$ cat src/rtl/display_arb_pkg.sv
// Shared state encoding, widths and helper function for the display request arbiter.
package display_arb_pkg;

  typedef enum logic [1:0] {
    IDLE    = 2'd0,
    START   = 2'd1,
    CONVERT = 2'd2,
    HOLD    = 2'd3
  } state_t;

  localparam int unsigned DATA_W = 8;
  localparam int unsigned BCD_W  = 12;

  // Ceiling log2 with a floor of 1 so single-value counters still get a bit.
  function automatic int unsigned clog2(input int unsigned n);
    int unsigned r;
    r = 1;
    while ((64'd1 << r) < 64'(n)) r++;
    return r;
  endfunction

endpackage

$ cat src/rtl/rr_arbiter.sv
// Combinational round-robin picker: first set request searching upward from pointer+1.
module rr_arbiter #(
  parameter int unsigned NUM_REQ = 4,
  parameter int unsigned IDX_W   = 2
) (
  input  logic [NUM_REQ-1:0] i_req,
  input  logic [IDX_W-1:0]   i_pointer,
  output logic [NUM_REQ-1:0] o_grant,
  output logic [IDX_W-1:0]   o_index,
  output logic               o_valid
);

  always_comb begin
    int unsigned j;
    o_grant = '0;
    o_index = '0;
    o_valid = 1'b0;
    j       = 0;
    for (int unsigned k = 1; k <= NUM_REQ; k++) begin
      j = 32'(i_pointer) + k;
      if (j >= NUM_REQ) j = j - NUM_REQ;
      if (!o_valid && i_req[j[IDX_W-1:0]]) begin
        o_valid              = 1'b1;
        o_index              = j[IDX_W-1:0];
        o_grant[j[IDX_W-1:0]] = 1'b1;
      end
    end
  end

endmodule

$ cat src/rtl/display_request_arbiter.sv
// Shares the BCD converter + display path among NUM_REQ requesters (round-robin).
// Optional DISPLAY_ARB_PRIORITY_EN: requester 0 gets fixed priority and may cut HOLD short.
module display_request_arbiter
  import display_arb_pkg::*;
#(
  parameter int unsigned NUM_REQ      = 4,
  parameter int unsigned HOLD_CYCLES  = 100000,
  parameter int unsigned CONV_TIMEOUT = 64
) (
  input  logic                      clk,
  input  logic                      reset,
  input  logic [NUM_REQ-1:0]        req,
  input  logic [NUM_REQ*DATA_W-1:0] req_data,
  output logic [NUM_REQ-1:0]        ack,
  output logic                      conv_start,
  output logic [DATA_W-1:0]         conv_binary,
  input  logic                      conv_eoc,
  input  logic [BCD_W-1:0]          conv_bcd,
  output logic [BCD_W-1:0]          disp_bcd,
  output logic                      disp_valid,
  output logic [2:0]                active_src,
  output logic                      timeout_err
);

  localparam int unsigned IDX_W   = clog2(NUM_REQ);
  localparam int unsigned CNT_MAX = (HOLD_CYCLES > CONV_TIMEOUT) ? HOLD_CYCLES : CONV_TIMEOUT;
  localparam int unsigned CNT_W   = clog2(CNT_MAX);

  state_t             r_state, w_state_nxt;
  logic [IDX_W-1:0]   r_ptr;
  logic [CNT_W-1:0]   r_cnt;

  logic [NUM_REQ-1:0] w_arb_grant, w_gnt_onehot;
  logic [IDX_W-1:0]   w_arb_index, w_gnt_idx;
  logic               w_arb_valid;
  logic [DATA_W-1:0]  w_gnt_data;
  logic               w_hold_abort;
  logic               w_take, w_start, w_cnt_clr, w_cnt_inc, w_eoc_take, w_timeout;

  rr_arbiter #(
    .NUM_REQ (NUM_REQ),
    .IDX_W   (IDX_W)
  ) u_rr (
    .i_req     (req),
    .i_pointer (r_ptr),
    .o_grant   (w_arb_grant),
    .o_index   (w_arb_index),
    .o_valid   (w_arb_valid)
  );

  always_comb begin
    w_gnt_onehot = w_arb_grant;
    w_gnt_idx    = w_arb_index;
`ifdef DISPLAY_ARB_PRIORITY_EN
    if (req[0]) begin
      w_gnt_onehot = {{(NUM_REQ-1){1'b0}}, 1'b1};
      w_gnt_idx    = '0;
    end
`endif
  end

`ifdef DISPLAY_ARB_PRIORITY_EN
  assign w_hold_abort = req[0];
`else
  assign w_hold_abort = 1'b0;
`endif

  always_comb begin
    w_gnt_data = '0;
    for (int unsigned i = 0; i < NUM_REQ; i++)
      if (w_gnt_onehot[i]) w_gnt_data = req_data[i*DATA_W +: DATA_W];
  end

  always_ff @(posedge clk) begin
    if (!reset) r_state <= IDLE;
    else        r_state <= w_state_nxt;
  end

  always_comb begin
    w_state_nxt = r_state;
    w_take      = 1'b0;
    w_start     = 1'b0;
    w_cnt_clr   = 1'b0;
    w_cnt_inc   = 1'b0;
    w_eoc_take  = 1'b0;
    w_timeout   = 1'b0;
    case (r_state)
      IDLE: begin
        if (w_arb_valid) begin
          w_take      = 1'b1;
          w_state_nxt = START;
        end
      end
      START: begin
        w_start     = 1'b1;
        w_cnt_clr   = 1'b1;
        w_state_nxt = CONVERT;
      end
      CONVERT: begin
        if (conv_eoc) begin
          w_eoc_take  = 1'b1;
          w_cnt_clr   = 1'b1;
          w_state_nxt = HOLD;
        end else if (r_cnt == CNT_W'(CONV_TIMEOUT - 1)) begin
          w_timeout   = 1'b1;
          w_state_nxt = IDLE;
        end else begin
          w_cnt_inc = 1'b1;
        end
      end
      HOLD: begin
        if (w_hold_abort || r_cnt == CNT_W'(HOLD_CYCLES - 1)) w_state_nxt = IDLE;
        else                                                  w_cnt_inc   = 1'b1;
      end
      default: w_state_nxt = IDLE;
    endcase
  end

  // All outputs are registered off the FSM decision, so they trail the state by one edge.
  always_ff @(posedge clk) begin
    if (!reset) begin
      r_ptr       <= IDX_W'(NUM_REQ - 1);
      r_cnt       <= '0;
      ack         <= '0;
      conv_start  <= 1'b0;
      timeout_err <= 1'b0;
      conv_binary <= '0;
      disp_bcd    <= '0;
      disp_valid  <= 1'b0;
      active_src  <= '0;
    end else begin
      ack         <= w_take ? w_gnt_onehot : '0;
      conv_start  <= w_start;
      timeout_err <= w_timeout;
      if (w_take) begin
        conv_binary <= w_gnt_data;
        r_ptr       <= w_gnt_idx;
      end
      if (w_cnt_clr)      r_cnt <= '0;
      else if (w_cnt_inc) r_cnt <= r_cnt + CNT_W'(1);
      if (w_eoc_take) begin
        disp_bcd   <= conv_bcd;
        active_src <= 3'(r_ptr);
        disp_valid <= 1'b1;
      end
    end
  end

endmodule

$ cat config.mk
export PLATFORM = ihp-sg13g2
export DESIGN_NAME = display_request_arbiter
export DESIGN_NICKNAME = d
export VERILOG_FILES = /design/src/rtl/display_arb_pkg.sv /design/src/rtl/rr_arbiter.sv /design/src/rtl/display_request_arbiter.sv
export SDC_FILE = /design/constraint.sdc
export NUM_CORES = 1
export LEC_CHECK = 0
export ABC_AREA = 1
export ABC_CLOCK_PERIOD_IN_PS = 3600
export BUFFER_PORTS_ARGS = -buffer_cell sg13g2_buf_2
export CORE_ASPECT_RATIO = 0.5
export CORE_UTILIZATION = 35
export CTS_CLUSTER_SIZE = 5
export DETAILED_ROUTE_END_ITERATION = 16
export SLEW_MARGIN = 20
export SYNTH_ARGS = -nofsm -noshare
export SYNTH_HDL_FRONTEND = slang
export SYNTH_SLANG_ARGS = --single-unit
$ cat constraint.sdc
create_clock -name clk -period 3.6 [get_ports clk]
set_clock_uncertainty 0.05 [all_clocks]
set_input_delay 0.18 -clock clk [delete_from_list [all_inputs] [get_ports clk]]
set_output_delay 0.18 -clock clk [all_outputs]
set_load 0.02 [all_outputs]
* After elaboration in Yosys (flattened, before gate mapping)
Index checks and enable logic that the tools add are counted.
Operators by class: add/sub/neg operators 9, magnitude comparators 12, equality and inequality tests 8, muxes and demuxes 52, bitwise logic cells 5, reductions and logical operators 15
Operators with widths (number):
- $mux W8 | 4
- $mux W2 | 12
- $mux W1 | 21
- $add A17 B1 Y17 const B | 1
- $eq A17 B17 Y1 const B | 1
- $eq A17 B6 Y1 const B | 1
- $mux W4 | 4
- $lt A2 B3 Y1 const B | 4
- $or A4 B4 Y4 | 3
- $ge A3 B3 Y1 const B | 3
- $bmux W1 S2 | 4
- $demux W1 S2 | 4
- $ge A2 B1 Y1 const B | 4
- $pmux W2 S4 | 1
- $sub A2 B1 Y2 const B | 4
- $logic_and A1 B1 Y1 | 7
- $add A2 B2 Y3 const B | 2
- $add A2 B3 Y4 const B | 1
- $eq A2 B2 Y1 const B | 2
- $ge A4 B3 Y1 const B | 1
- $pmux W1 S2 | 2
- $add A2 B1 Y3 const B | 1
- $logic_not A1 Y1 | 3
- $ne A3 B3 Y1 const B | 1
- 9 further kinds | 10
Word-level totals: flip-flop bits (word level) 50, input bits 51, logic and storage cells 111

* Logic depth before layout (Yosys ltp)
Gate-level depths: netlist of the first run.
depth in word-level cells 19, depth in mapped cells 15, mapped depth without buffers 13

* By module
Synthesis of the first run repeated with hierarchy kept, for this count alone.
Second synthesis, totals: cell total of the unflattened synthesis 382, area, all modules 5266.9 µm²
By module, submodules not included:
- display_request_arbiter | times used 1, cells an instance 296, area an instance 4475.8 µm², sequential area each 2449.4 µm²
- rr_arbiter | times used 1, cells an instance 86, area an instance 791.1 µm², sequential area each 0.0 µm²

* Worst setup path before layout of the first run
OpenSTA, ideal clock, no wires.
path kind register to register, from register r_ptr[0], to register conv_binary[7], library setup time 0.118 ns, arrival time 1.105 ns, required time 3.432 ns, path slack 2.328 ns, stages on the path, launching flop included 14, buffers on the path 3, clock period less this slack 1.272 ns, path through dfrbpq_1 buf_8 buf_16 o21ai_1 nor2_1 nor2_2 nand2_2 nand2_2 nand2_2 nand3_1 buf_4 a21oi_2 nor2b_2 nor2b_2
On the way: word-level cells in the longest chain between the ends 19, elaborated cells between the ends (all ways) 67, classes of those cells 8 x add/sub; 12 x order compare; 34 x mux; 3 x bitwise; 10 x reduce/logical
RTL lines:
- start, declared | RTL line display_request_arbiter.sv:30 | logic [IDX_W-1:0] r_ptr;
- start signal, assigned | RTL line display_request_arbiter.sv:122 | r_ptr <= IDX_W'(NUM_REQ - 1);
- start signal, assigned | RTL line display_request_arbiter.sv:137 | r_ptr <= w_gnt_idx;
- branches (longest 19 deep; another with $add A2 B1 Y3)
- end signal, assigned | RTL line display_request_arbiter.sv:136 | conv_binary <= w_gnt_data;
- end, declared | RTL line display_request_arbiter.sv:16 | output logic [DATA_W-1:0] conv_binary,
Parallel ways; which one is timed is not known. The select of a mux whose other input is x is not followed. A chain may end at the register's enable or synchronous reset.

* Worst setup path in the final report of the first run
from register r_ptr[0], to register conv_binary[4]
Same word-level chain as after synthesis.

==> results of run 1 <==
==> final cells by class <==
type,count,area (um^2),area share
Sequential cell,50,2450,0.375
Timing Repair Buffer,96,840,0.129
Tie cell,51,370,0.0567
Clock buffer,9,212,0.0325
Clock inverter,6,32.7,0.00500
Inverter,54,299,0.0458
Multi-Input combinational cell,265,2330,0.356
==> stage by stage <==
step	hold WS (ns)	power (mW)	utilization	cell area, um^2	setup WS, ns
after CTS	0.155	1.97	0.453	6530	1.89
after global routing	0.161	2.09	0.453	6530	1.69
after floorplan	0.236	1.47	-	5640	2.33
after global placement	0.225	1.63	0.436	6290	1.94
after detailed placement	0.229	1.63	0.436	6290	1.90
final	0.163	1.95	0.453	6530	1.88
==> power groups by stage <==
stage,Combinational [mW],Clock [mW],Sequential (mW)
after floorplan,0.491,0,0.977
after global placement,0.694,0,0.932
after detailed placement,0.699,0,0.935
after CTS,0.702,0.342,0.927
after global routing,0.787,0.366,0.934
final,0.695,0.329,0.927
==> registers in the layout, summed over array words and instances, names as in the netlist <==
name / flops
r_ptr: 2
disp_valid: 1
ack: 4
active_src: 2
r_cnt: 17
r_state: 2
disp_bcd: 12
conv_binary: 8
timeout_err: 1
conv_start: 1
==> synth_stat cells, drive strengths merged (2+ instances only) <==
master	instances	share of area
nand2b	2	0.0045
nor2b	24	0.046
nand3b	2	0.0048
and2	5	0.0086
nor2	40	0.058
dfrbpq	50	0.46
nand3	22	0.038
nand2	81	0.12
o21ai	24	0.041
a21oi	41	0.071
buf	14	0.036
inv	54	0.057
nor3	20	0.036
==> cell families (layout without fill, tap and decap cells) <==
kind of cell,Yosys count,after routing,share of synthesized area
AO/OA/AOI/OAI,66,66,0.115
other,2,51,0.00275
XOR/XNOR,1,1,0.00275
AND/OR/NAND/NOR,198,198,0.323
buffers and inverters,68,165,0.0928
flip-flops,50,50,0.464
==> worst reg2reg max path: cells and delay by family, from the launching register on <==
family,cells,stage delay (ns)
AND/OR/NAND/NOR,12,0.91
buffers and inverters,3,0.49
flip-flops,1,0.18
==> worst max-delay path by stage <==
| stage | endpoint | startpoint | cells past startpoint |
|---|---|---|---|
| after CTS | conv_binary[4] | r_ptr[0] | 15 |
| final | conv_binary[4] | r_ptr[0] | 15 |
| after floorplan | conv_binary[7] | r_ptr[0] | 13 |
| after detailed placement | conv_binary[4] | r_ptr[0] | 15 |
| after global placement | conv_binary[4] | r_ptr[0] | 15 |
| after global routing | conv_binary[0] | r_ptr[0] | 15 |
==> routing by layer <==
| metal | vias up | GRT usage |
|---|---|---|
| Metal5 | - | 0 |
| Metal4 | 2 | 0 |
| Metal3 | 36 | 0.0943 |
| Metal2 | 1123 | 0.140 |
| Metal1 | 1494 | - |
==> impl_metrics.json, run 1 <==
{
  "min_period_ns": 1.72,
  "ff2ff_path_depth": 15,
  "taps": 0,
  "post_drt_via_cell_ratio": 5.00,
  "r2r_end": "conv_binary[4]",
  "post_synth.cell_area_avg_um2": 13.7,
  "drv_slew": 0,
  "worstHoldEndpoint": "active_src[1]",
  "worstPathRequired_ns": 3.61,
  "gp_congestion": 0.529,
  "grt_max_degree": 9,
  "path_class": "register to register",
  "leakagePower_nw": 514,
  "first_pass_iters": 4,
  "ios": 81,
  "routed_wl_um": 10200,
  "fill_cells": 915,
  "timing.rr.start": "r_ptr[0]",
  "cp.arrival_ns": 1.73,
  "die_h_um": 122,
  "min_from": "reset",
  "cts.sinks": 50,
  "ctsRootBufferMaster": "buf_8",
  "dr_wl_metal4_um": 122,
  "hold_depth": 3,
  "cts_made_buffers": 9,
  "die_w_um": 209,
  "rsz0062_at_grt": "false",
  "worstSetupEndpointType": "register",
  "cts_max_level": 3,
  "insertion_delay_ns": 0.17,
  "slowest_delay_ns": 0.23,
  "diodes": 0,
  "grt_overflow": 0,
  "status": "finished, final reports clean",
  "track_usage": 0.0572,
  "ys.flop_type": "dfrbpq_1",
  "period_share": 0.478,
  "slowest_stage": "buf_1",
  "cpLargestDelayFamily": "simple AND/OR/NAND/NOR gates",
  "slew_headroom": 0.896,
  "switching_power_uw": 594,
  "cp_max_fo": 8,
  "ys_seq_elements": 50,
  "portBuffers": 79,
  "seq_power_share": 0.475,
  "min_path_type": "primary input to register",
  "core-area_um2": 14400,
  "fp-row-count": 22,
  "dp.cells": 516,
  "cp_num_buf_inv": 3,
  "dp_hpwl_um": 8320,
  "holdBufCountCts": 0,
  "cts_buffer_depth": 2,
  "cts.clk_slew.worst_paths_ns": 0.03,
  "antenna_found_initial": 0,
  "antenna_left": 0,
  "final-setup-viol-count": 0,
  "power_density_nw_per_um2": 299,
  "drive_above_1_share": 0.230,
  "via_count": 2655,
  "layout_commonest_cell": "buf_2",
  "synth_warnings": 1,
  "fanout_violations": 0,
  "grt_pass1_wl_um": 16700,
  "peakVddDrop_v": 0.0132,
  "wl_metal3_um": 4490,
  "ctsResizeCount": 0,
  "clockPowerShare": 0.169,
  "wl_per_cell_um": 19.2,
  "maxCapViolCount": 0,
  "path_cells": "buf_1 -> inv_2 -> nor2_1 -> nor2_1 -> nor2_1 -> nor2_2 -> nand2_2 -> nand2_2 -> nand2_2 -> nand3_1 -> buf_1 -> nand2_2 -> nand3_1 -> nor2b_2 -> nor2b_2",
  "pwr-share-comb": 0.356,
  "drc": 0,
  "worstSetupStartpointType": "register",
  "initial_core_util": 0.366,
  "synthCells": 385,
  "max_clock_freq_ghz": 0.581,
  "first_global_vias": 2789,
  "metal2Wirelength_um": 5610,
  "drt_iter0_drc": 95,
  "syn2layout_area_growth_pct": 23.7,
  "ys_seq_area_frac": 0.464,
  "syn_area_um2": 5280,
  "finalHoldViolCount": 0,
  "p_sw_frac": 0.305,
  "post-cts-setup-buffers": 0,
  "final.setup.tns_ns": 0,
  "layout_common_cells": "buf_2 (79), nand2_1 (64), inv_1 (57)",
  "final_cells": 531,
  "ff2ff_setup_slack_ns": 1.88,
  "critPathMostFrequentCell": "nand2_2",
  "fin_nets": 578,
  "synthDistinctLibCells": 30,
  "die_area_um2": 25400,
  "cts_tree": "done",
  "tightest_slew_ns": 0.260,
  "intPower_mw": 1.36
}
No activity file was read; power rests on OpenSTA's default activity.
==> run 2, diff against run 1 <==
--- a/config.mk
+++ b/config.mk
@@ -6,7 +6,7 @@
 export NUM_CORES = 1
 export LEC_CHECK = 0
 export ABC_AREA = 1
-export ABC_CLOCK_PERIOD_IN_PS = 3600
+export ABC_CLOCK_PERIOD_IN_PS = 1700
 export BUFFER_PORTS_ARGS = -buffer_cell sg13g2_buf_2
 export CORE_ASPECT_RATIO = 0.5
 export CORE_UTILIZATION = 35
==> constraint.sdc (replaced) <==
create_clock -name clk -period 1.7 [get_ports clk]
set_clock_uncertainty 0.05 [all_clocks]
set_input_delay 0.085 -clock clk [delete_from_list [all_inputs] [get_ports clk]]
set_output_delay 0.085 -clock clk [all_outputs]
set_load 0.02 [all_outputs]
==> impl_metrics.json, run 2 (same netlist as run 1, synthesis figures left out) <==
{
  "switching_power_mw": 1.26,
  "cts_buffer_depth": 2,
  "timing.rr.start": "r_ptr[0]",
  "slowest_delay_ns": 0.25,
  "via_count": 2640,
  "wl_per_cell_um": 19.6,
  "worstSetupEndpoint": "conv_binary[0]",
  "critPathMostFrequentCell": "nor2_1",
  "ff2ff_setup_slack_ns": 0.15,
  "drv_slew": 0,
  "diodes": 0,
  "antenna_left": 0,
  "grt_overflow": 0,
  "slowest_stage": "dfrbpq_1",
  "insertion_delay_ns": 0.18,
  "slew_headroom": 0.918,
  "fin_nets": 581,
  "finalPower_mw": 4.16,
  "first_pass_iters": 4,
  "cts_made_buffers": 9,
  "path_cells": "inv_2 -> nor2_1 -> nor2_1 -> nor2_1 -> nor2_2 -> nand2_2 -> nor2_1 -> nor2_1 -> nand2_2 -> buf_1 -> nand2_1 -> nand3_1 -> nor2b_2 -> nor2b_2",
  "portBuffers": 79,
  "seq_power_share": 0.475,
  "min_path_type": "primary input to register",
  "worstSetupStartpointType": "register",
  "cp.arrival_ns": 1.57,
  "die_w_um": 209,
  "initial_core_util": 0.366,
  "crit_start": "r_ptr[0]",
  "tightest_slew_ns": 0.207,
  "min_from": "reset",
  "grt_pass1_wl_um": 16900,
  "worstSetupEndpointType": "register",
  "fp-row-count": 22,
  "cts.sinks": 50,
  "path_class": "register to register",
  "pwr-share-comb": 0.356,
  "final.setup.tns_ns": 0,
  "drive_above_1_share": 0.236,
  "die_area_um2": 25400,
  "drc": 0,
  "min_period_ns": 1.55,
  "drt_iter0_drc": 99,
  "post_drt_via_cell_ratio": 4.94,
  "clockPowerShare": 0.169,
  "antenna_found_initial": 0,
  "max_clock_freq_ghz": 0.644,
  "status": "finished, final reports clean",
  "taps": 0,
  "routed_wl_um": 10400,
  "p_sw_frac": 0.303,
  "intPower_mw": 2.90,
  "peakVddDrop_v": 0.0358,
  "core-area_um2": 14400,
  "power_density_nw_per_um2": 633,
  "largestRegisters": "r_cnt x17, disp_bcd x12, conv_binary x8",
  "grt_max_degree": 9,
  "track_usage": 0.0573,
  "ctsRootBufferMaster": "buf_8",
  "metal2Wirelength_um": 5880,
  "post-cts-setup-buffers": 0,
  "holdBufCountCts": 0,
  "dp_hpwl_um": 8560,
  "maxCapViolCount": 0,
  "period_share": 0.914,
  "cts_max_level": 3,
  "finalHoldViolCount": 0,
  "layout_commonest_cell": "buf_2",
  "fanout_violations": 0,
  "final-setup-viol-count": 0,
  "ff2ff_path_depth": 14,
  "largest_reg_flops": 17,
  "worstPathRequired_ns": 1.71,
  "largest-register": "r_cnt",
  "cp_max_fo": 8,
  "die_h_um": 122,
  "cts.clk_slew.worst_paths_ns": 0.03,
  "first_global_vias": 2830,
  "layout_common_cells": "buf_2 (81), nand2_1 (64), inv_1 (57)",
  "cts_tree": "done",
  "syn2layout_area_growth_pct": 24.4,
  "wl_metal3_um": 4510,
  "r2r_end": "conv_binary[0]",
  "gp_congestion": 0.539,
  "leakagePower_nw": 506,
  "ios": 81,
  "dr_wl_metal4_um": 58
}
==> run 2: changes by cell type in the layout (fill, tap and decap cells not counted) <==
| cell | delta |
|---|---|
| buf_2 | +2 |
| buf_1 | -1 |
| buf_4 | +2 |
==> run 2: timing repair <==
action | in CTS | in global routing
endpoints found under the hold margin | 0 | 0
setup endpoints to repair | 0 | 9
gates resized for setup | 0 | 5
==> run 2: per-stage QoR <==
step / setup WS, ns / util / hold slack [ns] / area, um^2 / cells
after floorplan: 0.428 / - / 0.161 / 5640 / 434
after global placement: 0.113 / 0.438 / 0.216 / 6310 / 519
after detailed placement: 0.0711 / 0.438 / 0.225 / 6310 / 519
after CTS: 0.0569 / 0.455 / 0.0299 / 6550 / 534
after global routing: -0.00449 / 0.456 / 0.0496 / 6570 / 534
final: 0.147 / 0.456 / 0.0392 / 6570 / 534
==> run 2: metal layers <==
layer | track usage | share of wire | up-vias
Metal1 | - | - | 1500
Metal2 | 0.137 | 0.56 | 1120
Metal3 | 0.0968 | 0.43 | 20
Metal4 | 0 | 0.0056 | 0
Metal5 | 0 | 0 | -
==> run 2: worst min-delay path by stage <==
stage	cells after the start	slack [ns]	endpoint
detailed placement	2	0.23	r_ptr[1]
global placement	2	0.22	r_ptr[1]
finish	2	0.04	r_ptr[1]
global route	2	0.05	r_ptr[1]
CTS	2	0.03	r_ptr[1]
floorplan	3	0.16	timeout_err
==> run 2: area by class of cell <==
cell class	instances	area, um^2
Timing Repair Buffer	99	880
Tie cell	51	370
Inverter	54	299
Sequential cell	50	2450
Clock buffer	9	212
Fill cell	948	7840
Multi-Input combinational cell	265	2330
Clock inverter	6	32.7
==> run 2: worst max-delay path, delay by kind of cell, from the launching register on <==
kind	cells	cell delay, ns
AND/OR/NAND/NOR	12	0.91
flip-flops	1	0.25
buffers and inverters	2	0.21
==> run 2: power by group through the flow <==
stage                     Sequential, mW  Clock, mW  Combinational [mW]
after floorplan                     2.07          0                1.04
after global placement              1.99          0                1.47
after detailed placement            1.99          0                1.47
after CTS                           1.98      0.732                1.48
after global routing                1.99      0.774                1.68
final                               1.98      0.702                1.48
==> run 3, diff against run 2 <==
--- a/config.mk
+++ b/config.mk
@@ -8,10 +8,13 @@
 export ABC_AREA = 1
 export ABC_CLOCK_PERIOD_IN_PS = 1700
 export BUFFER_PORTS_ARGS = -buffer_cell sg13g2_buf_2
+export CELL_PAD_IN_SITES_DETAIL_PLACEMENT = 0
+export CELL_PAD_IN_SITES_GLOBAL_PLACEMENT = 1
 export CORE_ASPECT_RATIO = 0.5
 export CORE_UTILIZATION = 35
 export CTS_CLUSTER_SIZE = 5
 export DETAILED_ROUTE_END_ITERATION = 16
+export PLACE_DENSITY_LB_ADDON = 0.1
 export SLEW_MARGIN = 20
 export SYNTH_ARGS = -nofsm -noshare
 export SYNTH_HDL_FRONTEND = slang
==> impl_metrics.json, run 3 (same netlist as run 1, synthesis figures left out) <==
{
  "status": "finished, final reports clean",
  "wl_metal3_um": 4100,
  "slew_headroom": 0.920,
  "cts.sinks": 50,
  "p_sw_frac": 0.301,
  "final.setup.tns_ns": 0,
  "cp.arrival_ns": 1.53,
  "min_from": "reset",
  "min_period_ns": 1.51,
  "die_h_um": 122,
  "die_w_um": 209,
  "period_share": 0.890,
  "taps": 0,
  "seq_power_share": 0.475,
  "ctsRootBufferMaster": "buf_8",
  "peakVddDrop_v": 0.0200,
  "worstSetupStartpointType": "register",
  "worstPathRequired_ns": 1.71,
  "max_clock_freq_ghz": 0.661,
  "crit_start": "r_ptr[0]",
  "grt_pass1_wl_um": 16900,
  "insertion_delay_ns": 0.18,
  "final-setup-viol-count": 0,
  "cts.clk_slew.worst_paths_ns": 0.03,
  "pwr-share-comb": 0.357,
  "finalHoldViolCount": 0,
  "largest-register": "r_cnt",
  "diodes": 0,
  "power_density_nw_per_um2": 633,
  "cp_max_fo": 8,
  "first_pass_iters": 4,
  "cts_buffer_depth": 2,
  "die_area_um2": 25400,
  "clockPowerShare": 0.167,
  "grt_overflow": 0,
  "min_path_type": "primary input to register",
  "leakagePower_nw": 508,
  "largest_reg_flops": 17,
  "antenna_found_initial": 0,
  "post_drt_via_cell_ratio": 4.89,
  "cts_tree": "done",
  "timing.rr.start": "r_ptr[0]",
  "initial_core_util": 0.366,
  "maxCapViolCount": 0,
  "layout_commonest_cell": "buf_2",
  "routed_wl_um": 10400,
  "fanout_violations": 0,
  "portBuffers": 79,
  "intPower_mw": 2.91,
  "dp_slack_ns": 0.169,
  "gp_congestion": 0.436,
  "antenna_left": 0,
  "drv_slew": 0,
  "fin_nets": 581,
  "fin_ws_ns": 0.187,
  "drc": 0,
  "drive_above_1_share": 0.243,
  "syn2layout_area_growth_pct": 24.6,
  "wl_per_cell_um": 19.4,
  "track_usage": 0.0580,
  "largestRegisters": "r_cnt x17, disp_bcd x12, conv_binary x8",
  "path_class": "register to register",
  "holdBufCountCts": 0,
  "cts_max_level": 3,
  "metal2Wirelength_um": 6200,
  "fp-row-count": 22,
  "rsz0062_at_grt": "false",
  "via_count": 2609,
  "grt_max_degree": 9,
  "first_global_vias": 2769,
  "tightest_slew_ns": 0.200,
  "worstSetupEndpointType": "register",
  "ios": 81,
  "layout_common_cells": "buf_2 (84), nand2_1 (64), inv_1 (57)",
  "drt_iter0_drc": 117,
  "cts_made_buffers": 9,
  "dp_hpwl_um": 8610,
  "core-area_um2": 14400,
  "switching_power_mw": 1.25,
  "dr_wl_metal4_um": 49
}
## run 3: timing repair
action | in CTS | in global routing
setup buffers | 0 | 1
setup endpoints to repair | 0 | 2
gates resized for setup | 0 | 2
## run 3: area by class of cell
cell class,count,area [um^2]
fill,943,7830
sequential,50,2450
multi-input combinational,265,2330
timing repair buffer,99,885
tie,51,370
inverter,54,299
clock buffer,9,212
clock inverter,6,32.7
## run 3: path summary, 6_finish.rpt
kind / endpoint / slack (ns) / cells after the start
max: conv_binary[6] / 0.19 / 15
min: r_ptr[1] / 0.06 / 2
max reg2reg: conv_binary[6] / 0.19 / 15
min reg2reg: disp_bcd[6] / 0.23 / 2
## run 3: through the flow
stage | cell area [um^2] | hold WS [ns] | power (mW) | utilization | cells
finish | 6580 | 0.0597 | 4.16 | 0.456 | 534
global route | 6580 | 0.0528 | 4.45 | 0.456 | 534
CTS | 6570 | 0.0454 | 4.21 | 0.456 | 533
detailed placement | 6320 | 0.227 | 3.49 | 0.439 | 518
global placement | 6320 | 0.226 | 3.50 | 0.439 | 518
floorplan | 5640 | 0.161 | 3.11 | - | 434
## run 3: critical path, stage by stage, from the launching register on
cell      delay (ns)
dfrbpq_1        0.22
buf_2           0.14
nand2_1         0.06
o21ai_1         0.06
nand2_1         0.12
nand2_2         0.08
inv_1           0.05
nand2_2         0.04
inv_2           0.04
nand2_1         0.04
nand3_1         0.12
buf_4           0.14
nand2_2         0.03
nand3_1         0.08
nor2b_1         0.08
nor2b_1         0.04
## run 3: per-layer routing
layer | track usage | vias to the layer above | share of wire
Metal1 | - | 1500 | -
Metal2 | 0.151 | 1095 | 0.60
Metal3 | 0.0884 | 12 | 0.40
Metal4 | 0 | 2 | 0.0047
Metal5 | 0 | - | 0.00058
## run 3: power by group through the flow
stage / registers (mW) / clock network, mW / logic, mW
6_report: 1.98 / 0.697 / 1.49
5_1_grt: 2.00 / 0.770 / 1.68
4_1_cts: 1.98 / 0.728 / 1.50
3_5_place_dp: 2.00 / 0 / 1.49
3_3_place_gp: 1.99 / 0 / 1.51
2_1_floorplan: 2.07 / 0 / 1.04
